## config.mk

```make
export PLATFORM = asap7
export DESIGN_NAME = mpu_bus_bridge
export DESIGN_NICKNAME = d
export VERILOG_FILES = /design/src/rtl/mpu_bus_bridge_pkg.sv /design/src/rtl/mpu_bus_bridge_sync_ff.sv /design/src/rtl/mpu_bus_bridge.sv
export SDC_FILE = /design/constraint.sdc
export NUM_CORES = 1
export LEC_CHECK = 0
export BUFFER_PORTS_ARGS = -buffer_cell BUFx4_ASAP7_75t_R
export CAP_MARGIN = 30
export CORE_ASPECT_RATIO = 0.75
export CORE_MARGIN = 3
export CORE_UTILIZATION = 58
export CORNER = BC
export DETAILED_ROUTE_END_ITERATION = 6
export GPL_TIMING_DRIVEN = 0
export PLACE_DENSITY = 0.84
export SLEW_MARGIN = 15
export SYNTH_ARGS = -nofsm -noshare
export SYNTH_HDL_FRONTEND = slang
export SYNTH_HIERARCHICAL = 1
export SYNTH_MINIMUM_KEEP_SIZE = 0
export SYNTH_SLANG_ARGS = --single-unit
export TNS_END_PERCENT = 1
```

## constraint.sdc

```tcl
# times in ps, capacitances in fF
create_clock -name clk -period 315 [get_ports clk]
set_clock_uncertainty 20 [all_clocks]
set_input_delay 63 -clock clk [delete_from_list [all_inputs] [get_ports clk]]
set_output_delay 63 -clock clk [all_outputs]
set_load 1 [all_outputs]
```

## src/rtl/mpu_bus_bridge_pkg.sv

```systemverilog
// Shared definitions for the MPU read-bus bridge: register map, STATUS bit
// positions, default ID and prefetch FSM states.
package mpu_bus_bridge_pkg;

    localparam int REG_STATUS = 0;
    localparam int REG_DATA   = 1;
    localparam int REG_COUNT  = 2;
    localparam int REG_ID     = 3;

    localparam int STAT_VALID    = 0;
    localparam int STAT_READY    = 1;
    localparam int STAT_UNDERRUN = 2;

    localparam int          COUNT_WIDTH       = 16;
    localparam logic [15:0] DEFAULT_BRIDGE_ID = 16'h0A51;

    typedef enum logic [2:0] {
        ST_IDLE  = 3'd0,
        ST_FETCH = 3'd1,
        ST_WAIT  = 3'd2,
        ST_LATCH = 3'd3,
        ST_HOLD  = 3'd4
    } fetch_state_e;

endpackage

```

## src/rtl/mpu_bus_bridge_sync_ff.sv

```systemverilog
// Multi-flop synchronizer for one asynchronous strobe; resets to the
// strobe's idle (high) level so no false edge appears after reset.
module mpu_bus_bridge_sync_ff #(
    parameter int STAGES = 2
) (
    input  logic clk,
    input  logic rst,
    input  logic d,
    output logic q
);

    logic [STAGES-1:0] pipe_q;
    logic [STAGES-1:0] pipe_d;

    always_comb begin
        pipe_d = {pipe_q[STAGES-2:0], d};
    end

    always_ff @(posedge clk or posedge rst) begin
        if (rst) begin
            pipe_q <= '1;
        end else begin
            pipe_q <= pipe_d;
        end
    end

    assign q = pipe_q[STAGES-1];

endmodule

```

## src/rtl/mpu_bus_bridge.sv

```systemverilog
// Slave bridge from the asynchronous MPU read bus to tag_data_buff: strobe
// synchronization, 4-register read map and a one-word prefetch buffer.
module mpu_bus_bridge
    import mpu_bus_bridge_pkg::*;
#(
    parameter int                    READ_WIDTH  = 16,
    parameter int                    ADDR_WIDTH  = 2,
    parameter int                    SYNC_STAGES = 2,
    parameter logic [READ_WIDTH-1:0] BRIDGE_ID   = READ_WIDTH'(DEFAULT_BRIDGE_ID)
) (
    input  logic                  clk,
    input  logic                  rst,
    input  logic                  mpu_cs_n,
    input  logic                  mpu_oe_n,
    input  logic [ADDR_WIDTH-1:0] mpu_addr,
    output logic [READ_WIDTH-1:0] mpu_data,
    output logic                  mpu_data_oe,
    output logic                  mpu_irq,
    input  logic                  buff_ready,
    input  logic [READ_WIDTH-1:0] buff_data,
    output logic                  buff_rd_ena
);

    localparam logic [ADDR_WIDTH-1:0] A_STATUS = ADDR_WIDTH'(REG_STATUS);
    localparam logic [ADDR_WIDTH-1:0] A_DATA   = ADDR_WIDTH'(REG_DATA);
    localparam logic [ADDR_WIDTH-1:0] A_COUNT  = ADDR_WIDTH'(REG_COUNT);
    localparam logic [ADDR_WIDTH-1:0] A_ID     = ADDR_WIDTH'(REG_ID);

    logic [1:0]             rst_pipe_q, rst_pipe_d;
    logic                   rst_int;
    logic                   cs_s, oe_s;
    logic                   oe_prev_q, oe_prev_d;
    logic                   rd_start, rd_done, pop_req;
    logic [ADDR_WIDTH-1:0]  addr_q, addr_d;
    logic                   data_hit_q, data_hit_d;
    logic                   underrun_q, underrun_d;
    logic                   valid_q, valid_d;
    logic [COUNT_WIDTH-1:0] count_q, count_d;
    logic [READ_WIDTH-1:0]  hold_q, hold_d;
    logic [READ_WIDTH-1:0]  mpu_data_q, mpu_data_d;
    logic                   mpu_data_oe_q, mpu_data_oe_d;
    logic [READ_WIDTH-1:0]  status, rd_mux;
    fetch_state_e           state_q, state_d;

    // Asserts with rst immediately, releases two clk edges after rst drops.
    always_comb begin
        rst_pipe_d = {rst_pipe_q[0], 1'b0};
    end

    always_ff @(posedge clk or posedge rst) begin
        if (rst) begin
            rst_pipe_q <= 2'b11;
        end else begin
            rst_pipe_q <= rst_pipe_d;
        end
    end

    assign rst_int = rst_pipe_q[1];

    mpu_bus_bridge_sync_ff #(.STAGES(SYNC_STAGES)) u_sync_cs (
        .clk (clk),
        .rst (rst_int),
        .d   (mpu_cs_n),
        .q   (cs_s)
    );

    mpu_bus_bridge_sync_ff #(.STAGES(SYNC_STAGES)) u_sync_oe (
        .clk (clk),
        .rst (rst_int),
        .d   (mpu_oe_n),
        .q   (oe_s)
    );

    assign rd_start = ~cs_s &  oe_prev_q & ~oe_s;
    assign rd_done  = ~cs_s & ~oe_prev_q &  oe_s;
    // Only a DATA access that actually returned the held word may pop it.
    assign pop_req  = rd_done & (addr_q == A_DATA) & data_hit_q;

    always_comb begin
        status                = '0;
        status[STAT_VALID]    = valid_q;
        status[STAT_READY]    = buff_ready;
        status[STAT_UNDERRUN] = underrun_q;
        rd_mux                = '0;
        case (mpu_addr)
            A_STATUS: rd_mux = status;
            A_DATA:   rd_mux = valid_q ? hold_q : '0;
            A_COUNT:  rd_mux = READ_WIDTH'(count_q);
            A_ID:     rd_mux = BRIDGE_ID;
            default:  rd_mux = '0;
        endcase
    end

    // NOTE: every signal this block writes gets a default first, so no path
    // leaves one unassigned and no latch is inferred.
    always_comb begin
        oe_prev_d     = oe_s;
        mpu_data_oe_d = ~cs_s & ~oe_s;
        addr_d        = addr_q;
        data_hit_d    = data_hit_q;
        mpu_data_d    = mpu_data_q;
        underrun_d    = underrun_q;
        if (rd_done && addr_q == A_STATUS) begin
            underrun_d = 1'b0;
        end
        if (rd_start) begin
            addr_d     = mpu_addr;
            mpu_data_d = rd_mux;
            data_hit_d = (mpu_addr == A_DATA) && valid_q;
            if (mpu_addr == A_DATA && !valid_q) begin
                underrun_d = 1'b1;
            end
        end
    end

    always_comb begin
        state_d     = state_q;
        hold_d      = hold_q;
        valid_d     = valid_q;
        count_d     = count_q;
        buff_rd_ena = 1'b0;
        case (state_q)
            ST_IDLE: begin
                valid_d = 1'b0;
                if (buff_ready) state_d = ST_FETCH;
            end
            ST_FETCH: begin
                buff_rd_ena = 1'b1;
                state_d     = ST_WAIT;
            end
            ST_WAIT: state_d = ST_LATCH;
            ST_LATCH: begin
                hold_d  = buff_data;
                valid_d = 1'b1;
                state_d = ST_HOLD;
            end
            ST_HOLD: begin
                if (pop_req) begin
                    count_d = count_q + 1'b1;
                    valid_d = 1'b0;
                    state_d = ST_IDLE;
                end
            end
            default: state_d = ST_IDLE;
        endcase
    end

    // NOTE: sequential state uses non-blocking assignments so every flop
    // samples pre-edge values regardless of statement order.
    always_ff @(posedge clk or posedge rst_int) begin
        if (rst_int) begin
            oe_prev_q     <= 1'b1;
            mpu_data_oe_q <= 1'b0;
            addr_q        <= '0;
            data_hit_q    <= 1'b0;
            mpu_data_q    <= '0;
            underrun_q    <= 1'b0;
            state_q       <= ST_IDLE;
            hold_q        <= '0;
            valid_q       <= 1'b0;
            count_q       <= '0;
        end else begin
            oe_prev_q     <= oe_prev_d;
            mpu_data_oe_q <= mpu_data_oe_d;
            addr_q        <= addr_d;
            data_hit_q    <= data_hit_d;
            mpu_data_q    <= mpu_data_d;
            underrun_q    <= underrun_d;
            state_q       <= state_d;
            hold_q        <= hold_d;
            valid_q       <= valid_d;
            count_q       <= count_d;
        end
    end

    assign mpu_data    = mpu_data_q;
    assign mpu_data_oe = mpu_data_oe_q;
    assign mpu_irq     = valid_q;

endmodule

```

==> metrics.md, run 1 <==
| Metric | Value |
|---|---|
| Result of the run | `finished clean` |
| Clock tree root buffer cell | `BUFx2` |
| Number of iterations in the first detailed-routing pass | `2` |
| Cell-by-cell listing of the critical path | `OR4x1, OR4x1, OR5x1, BUFx6f, OR5x1, XOR2x2` |
| Die boundary height | `13.4 µm` |
| Worst Setup Start Kind | `register` |
| Relative area change from synthesis to final layout | `25.6%` |
| Starting DRC count in detailed routing | `54` |
| Kind of end point of the critical path | `register` |
| R2R Setup Slk | `39 ps` |
| Synthesized-area fraction occupied by ao, oa, aoi and oai cells | `15.9%` |
| Core footprint | `69.0 µm²` |
| Critical path launch point | `count_q[0]` |
| Detailed-placement wirelength estimate | `664 µm` |
| Final slew viol count | `0` |
| Total number of cells along the worst setup path | `6` |
| Beginning of the worst register-to-register path | `count_q[0]` |
| Area fraction in and, or, nand and nor cells after synthesis | `14.4%` |
| Ratio of cells with drive above 1 in the final layout | `37.0%` |
| Count of unique library cells instantiated by Yosys | `27` |
| Switching power of the nets | `287 µW` |
| Residual DRC | `0` |
| Synthesized netlist cell count | `260` |
| Placer's final routability congestion estimate | `0.568` |
| Internal power of the cells | `635 µW` |
| Overall Global Routing Usage | `4.90%` |
| Number of setup buffers added after CTS | `0` |
| Endpoints failing hold | `0` |
| Wire length of the first global-routing pass | `1330 µm` |
| DRT M2 WL | `274 µm` |
| Vias per cell | `6.44` |
| Post-synthesis instance area | `42.7 µm²` |
| Power per cell area | `17200 mW/mm²` |
| CTS clk-pin slew, worst paths | `23 ps` |
| Tmin final | `276 ps` |
| Max_cap viols | `0` |
| Post-synthesis adder-cell area fraction | `0%` |
| Static leakage | `25.3 nW` |
| Routed via count | `2807` |
| Antenna violation net count after detailed routing | `0` |
| Achievable Freq | `3.62 GHz` |
| Number of placement rows | `26` |
| Xor/xnor cell area share of the yosys netlist | `6.39%` |
| Part of the cycle the worst path needs | `87.7%` |
| Endpoint arrival time on the critical path | `289 ps` |
| Post-layout total power | `923 µW` |
| FILL cells | `353` |
| Largest voltage drop on the vdd net | `5.26 mV` |
| Share of synthesized area occupied by flip-flops and latches | `56.9%` |
| Number of antenna repair diodes | `0` |
| Switching Fraction | `31.1%` |
| Number of port buffers | `41` |
| Relative slew margins | `79.8%` |
| R2R cell count | `6` |
| Cell family with the largest share of critical-path delay | `simple AND/OR/NAND/NOR gates` |
| Routed wire length on M4 | `125 µm` |
| Synthesized area per cell | `0.164 µm²` |
| Share of power burned in the clock network | `23.9%` |
| Final-layout setup total negative slack | `0 ps` |
| Total I/O pin count | `42` |
| Final std cell area, no fill | `53.6 µm²` |
| Sink count of the clock tree | `64` |
| Required time of the critical path | `327 ps` |
| Register bit count reported by yosys | `64` |
| Combinational family with the most area after synthesis | `compound AO/OA/AOI/OAI gates` |
| Top fanout value on the critical path | `8` |
| Nets@finish | `402` |
| Initial cell density of the core | `61.8%` |
| Number of global-route vias before repair | `2573` |
| Full die area | `214 µm²` |
| Buffer levels on the longest clock path | `2` |
| Relative contribution of combinational cells to total power | `30.9%` |
| Unrepaired setup endpoints after global routing | `no` |
| Number of levels the H-tree was split into | `3` |
| Insertion delay to the later sink of the worst-skew pair | `46 ps` |
| Path type of the worst setup path | `reg -> reg` |
| FF-to-FF End | `count_q[15]` |
| Largest incremental delay on the critical path | `60 ps` |
| Placed Area | `51.7 µm²` |
| Final Setup Violations | `0` |
| M3 WL | `367 µm` |
| Portion of total power attributed to sequential cells | `45.2%` |
| Average detailed-routed wire length per instance | `1.90 µm` |
| Worst hold path class | `in -> async` |
| Number of buffers created by CTS | `9` |
| Total length of routed wires | `828 µm` |
| Ys Warns | `34` |
| Clock tree from TritonCTS | `done` |
| Die outline width | `15.9 µm` |
| Buffers and inverters on the worst path | `1` |
| Crit-path slowest cell | `DFFASRHQNx1` |
| Worst setup path end | `count_q[15]` |
| Total congestion overflow | `0` |
| Largest net degree at the start of global routing | `20` |
| Actual slew at the worst max-slew pin | `64.7 ps` |
-- Yosys cell counts --
| cell | instances | area share [%] |
|---|---|---|
| OR2x2 | 3 | 0.62 |
| BUFx2 | 10 | 1.7 |
| NOR2x1 | 5 | 1.0 |
| OA21x2 | 19 | 4.5 |
| AO221x1 | 1 | 0.34 |
| INVx1 | 29 | 3.0 |
| AND5x1 | 1 | 0.27 |
| OR4x1 | 6 | 1.4 |
| XNOR2x2 | 3 | 1.1 |
| AO21x1 | 8 | 1.6 |
| TIEHIx1 | 3 | 0.31 |
| OA211x2 | 16 | 4.4 |
| TIELOx1 | 1 | 0.10 |
| OAI22x1 | 1 | 0.34 |
| OR5x1 | 3 | 0.82 |
| XOR2x2 | 14 | 5.3 |
| AND3x1 | 2 | 0.41 |
| NAND2x1 | 21 | 4.3 |
| OR3x4 | 1 | 0.31 |
| OAI21x1 | 1 | 0.27 |
| BUFx6f | 1 | 0.34 |
| AND2x2 | 5 | 1.0 |
| OR3x1 | 19 | 3.9 |
| DFFASRHQNx1 | 64 | 57 |
| INVx3 | 6 | 1.0 |
| OR2x4 | 1 | 0.27 |
| AOI21x1 | 16 | 4.4 |
-- repair_timing --
action / CTS / global route
hold buffers: 3 / 0
resized for setup: 0 / 0
endpoints found under the hold margin: 4 / 0
-- area by class of cell --
type / instances / area, µm² / share of cell area [%]
clock inverters: 1 / 0.0729 / 0.136
inverters: 35 / 1.71 / 3.18
plain buffers: 11 / 0.875 / 1.63
repair buffers: 47 / 5.07 / 9.47
clock buffers: 15 / 1.57 / 2.94
multi-input cells: 146 / 15.6 / 29.2
flip-flops and latches: 64 / 24.3 / 45.3
tie cells: 65 / 2.84 / 5.31
well taps: 52 / 1.52 / 2.83
-- per-stage QoR --
stage | setup slack, ps | instances | hold WS (ps) | util [%]
after floorplan | 56.1 | 321 | 10.8 | -
after global placement | 40.7 | 414 | 11.3 | 74.0
after detailed placement | 46.0 | 417 | 11.6 | 74.9
after CTS | 38.1 | 436 | 8.46 | 77.6
after global routing | 32.8 | 436 | 5.57 | 77.6
final | 38.7 | 436 | 9.41 | 77.6
-- registers in the layout (all words and copies together), names as in the netlist, 2 cells and up --
name / cells
addr_q: 2
hold_q: 16
u_sync_cs/pipe_q: 2
u_sync_oe/pipe_q: 2
count_q: 16
rst_pipe_q: 2
mpu_data: 16
state_q: 3
-- cell families (layout without fill, tap and decap cells) --
family	count (synthesis)	after routing
AO/OA/AOI/OAI	62	62
XOR/XNOR	17	17
buffers and inverters	46	109
flip-flops	64	64
other	4	65
AND/OR/NAND/NOR	67	67
-- per-layer routing --
| metal | GRT usage (%) | vias to the layer above | share of wire [%] |
|---|---|---|---|
| M7 | 0 | - | 0 |
| M6 | 0 | 0 | 0 |
| M5 | 2.63 | 2 | 7.2 |
| M4 | 2.63 | 52 | 15 |
| M3 | 8.38 | 200 | 44 |
| M2 | 10.6 | 1520 | 33 |
| M1 | - | 1033 | - |
-- worst min path at each step --
stage / startpoint / end / slack (ps) / cells past startpoint
after CTS: rst / rst_pipe_q[1] / 8 / 3
after detailed placement: rst_pipe_q[0] / rst_pipe_q[1] / 12 / 1
after floorplan: rst_pipe_q[0] / rst_pipe_q[1] / 11 / 1
after global routing: rst / rst_pipe_q[1] / 6 / 3
after global placement: rst_pipe_q[0] / rst_pipe_q[1] / 11 / 1
final: rst / rst_pipe_q[1] / 9 / 3
-- tightest hold or removal path: stages --
cell,delay [ps]
BUFx2,10
BUFx4,17
INVx1,9
-- cells in the final DEF, fill, tap and decap left out, drive strengths merged, types with 2 or more instances in the layout --
master,Yosys,final
AND3,2,2
XOR2,14,14
DFFASRHQN,64,64
AOI21,16,16
AO21,8,8
XNOR2,3,3
TIEHI,3,64
NOR2,5,5
BUF,11,73
OA21,19,19
OA211,16,16
AND2,5,5
INV,35,36
OR5,3,3
OR2,4,4
NAND2,21,21
OR3,20,20
OR4,6,6
-- power by group through the flow --
stage	Sequential, mW	Combinational (mW)	Clock, mW
2_1_floorplan	0.422	0.211	0
3_3_place_gp	0.430	0.272	0
3_5_place_dp	0.425	0.285	0
4_1_cts	0.417	0.286	0.223
5_1_grt	0.422	0.300	0.232
6_report	0.417	0.285	0.221
Note: power is estimated with default switching activity, not from simulation.
==> run 2, diff against run 1 <==
Settings changed: PLACE_DENSITY 0.84 to 0.81.
==> run 2 against run 1 <==
  * Sequential share of layout area rose by 0.34 points
  * Routed wire length rose by 0.85%
  * Register-to-register slack barely moved
  * Total power fell by 3.2%
  * Non-clock buffer count did not move
  * Utilization fell by 0.57 points
  * Die area did not move
  * Largest cell class unchanged
==> metrics.md, run 2 (synthesis gave the netlist of run 1 again) <==
| Metric | Value |
|---|---|
| Insertion delay to the later sink of the worst-skew pair | `46 ps (about the same)` |
| R2R cell count | `6 (unchanged)` |
| Nets@finish | `402 (unchanged)` |
| Clock tree root buffer cell | `BUFx2 (unchanged)` |
| Hold buffer count at cts | `3 (unchanged)` |
| Number of standard cells in the final layout excluding fillers | `433 (was 436)` |
| Clock tree from TritonCTS | `done (unchanged)` |
| Total I/O pin count | `42 (unchanged)` |
| Number of instances in the placed design | `417 (unchanged)` |
| Required time of the critical path | `328 ps (was 327 ps)` |
| Wire length of the first global-routing pass | `1330 µm (about the same)` |
| Result of the run | `finished clean (unchanged)` |
| Residual DRC | `0 (unchanged)` |
| Final-layout setup total negative slack | `0 ps (unchanged)` |
| Part of the cycle the worst path needs | `87.5% (was 87.7%)` |
| Initial cell density of the core | `61.8% (unchanged)` |
| R2R Setup Slk | `39 ps (about the same)` |
| Antenna violation net count after detailed routing | `0 (unchanged)` |
| Post-cts gate resize count | `0 (unchanged)` |
| Final slew viol count | `0 (unchanged)` |
| Ratio of cells with drive above 1 in the final layout | `36.5% (was 37.0%)` |
| Placed Area | `51.6 µm² (was 51.7 µm²)` |
| Routed via count | `2829 (was 2807)` |
| Power per cell area | `16800 mW/mm² (was 17200 mW/mm²)` |
| Full die area | `214 µm² (unchanged)` |
| Number of placement rows | `26 (unchanged)` |
| Number of global-route vias before repair | `2532 (was 2573)` |
| Max_cap viols | `0 (unchanged)` |
| Worst Setup Start Kind | `register (unchanged)` |
| Final Setup Violations | `0 (unchanged)` |
| Vias per cell | `6.53 (was 6.44)` |
| Number of setup buffers added after CTS | `0 (unchanged)` |
| FF-to-FF End | `count_q[15] (unchanged)` |
| Path type of the worst setup path | `reg -> reg (unchanged)` |
| Final std cell area, no fill | `53.2 µm² (was 53.6 µm²)` |
| Beginning of the worst register-to-register path | `count_q[0] (unchanged)` |
| Hold WS | `10.2 ps (was 9.41 ps)` |
| Worst hold path class | `in -> async (unchanged)` |
| Top fanout value on the critical path | `8 (unchanged)` |
| Static leakage | `25.0 nW (was 25.3 nW)` |
| Number of iterations in the first detailed-routing pass | `2 (unchanged)` |
| Post-place setup slack | `46.0 ps (about the same)` |
| Kind of end point of the critical path | `register (unchanged)` |
| Actual slew at the worst max-slew pin | `86.8 ps (was 64.7 ps)` |
| Largest voltage drop on the vdd net | `4.87 mV (was 5.26 mV)` |
| Number of antenna repair diodes | `0 (unchanged)` |
| Most frequent cells in the layout | `64 x DFFASRHQNx1, 64 x TIEHIx1, 41 x BUFx4 (unchanged)` |
| Number of levels the H-tree was split into | `3 (unchanged)` |
| Largest net degree at the start of global routing | `18 (was 20)` |
| Starting DRC count in detailed routing | `72 (was 54)` |
| Placer's final routability congestion estimate | `0.561 (was 0.568)` |
| Sink count of the clock tree | `64 (unchanged)` |
| Detailed-placement wirelength estimate | `662 µm (was 664 µm)` |
| Final worst setup slack | `39.5 ps (was 38.7 ps)` |
| Die boundary height | `13.4 µm (unchanged)` |
| Total congestion overflow | `0 (unchanged)` |
| Share of the core filled with cells in the final layout | `77.1% (was 77.6%)` |
| Total length of routed wires | `835 µm (was 828 µm)` |
| Relative slew margins | `72.9% (was 79.8%)` |
| Endpoint arrival time on the critical path | `288 ps (was 289 ps)` |
| Tmin final | `276 ps (about the same)` |
| Overall Global Routing Usage | `4.97% (was 4.90%)` |
| Number of buffers created by CTS | `9 (unchanged)` |
| Die outline width | `15.9 µm (unchanged)` |
| Average detailed-routed wire length per instance | `1.93 µm (was 1.90 µm)` |
| Unrepaired setup endpoints after global routing | `no (unchanged)` |
| Relative area change from synthesis to final layout | `24.6% (was 25.6%)` |
| CTS clk-pin slew, worst paths | `22 ps (was 23 ps)` |
| Core footprint | `69.0 µm² (unchanged)` |
| Achievable Freq | `3.63 GHz (was 3.62 GHz)` |
| Number of port buffers | `41 (unchanged)` |
| Buffer levels on the longest clock path | `2 (unchanged)` |
| Endpoints failing hold | `0 (unchanged)` |
| Post-layout total power | `893 µW (was 923 µW)` |
## run 2: cell types whose count changed in the layout (fill, tap and decap cells not counted)
cell    delta
INVx3      -1
BUFx8      +2
BUFx2      -2
BUFx10     +2
BUFx12     -4
## run 2: worst max path at each step
stage,startpoint,end,slack [ps],cells after the start
detailed placement,count_q[0],count_q[15],46,6
finish,count_q[0],count_q[15],39,6
CTS,count_q[0],count_q[15],41,6
floorplan,count_q[0],count_q[15],56,6
global placement,rst_pipe_q[1],u_sync_cs/pipe_q[1],41,2
global route,count_q[0],count_q[15],34,6
## run 2: final cells by class
type / count / area, µm²
plain buffers: 11 / 0.875
clock buffers: 13 / 1.31
fillers: 352 / 15.8
inverters: 35 / 1.71
multi-input cells: 146 / 15.6
flip-flops and latches: 64 / 24.3
well taps: 52 / 1.52
tie cells: 65 / 2.84
repair buffers: 47 / 5.02
## run 2: per-layer routing
metal	wire [µm]	part of all wire, %	vias to the layer above	track usage [%]
M5	48	5.7	6	2.14
M1	-	-	1030	-
M3	369	44	215	8.44
M4	118	14	47	2.65
M2	298	36	1531	11.3
M7	0	0	-	0
M6	0	0	0	0
## run 2: critical path: stages (launching register included)
cell,delay [ps]
DFFASRHQNx1,61
OR4x1,33
OR4x1,32
OR5x1,37
BUFx6f,18
OR5x1,34
XOR2x2,25
## run 2: where the power goes
group / switching (mW) / internal (mW) / leakage [nW]
logic: 0.119 / 0.165 / 16.6
clock network: 0.0980 / 0.0914 / 0.968
registers: 0.0639 / 0.356 / 7.34
total: 0.281 / 0.612 / 25.0
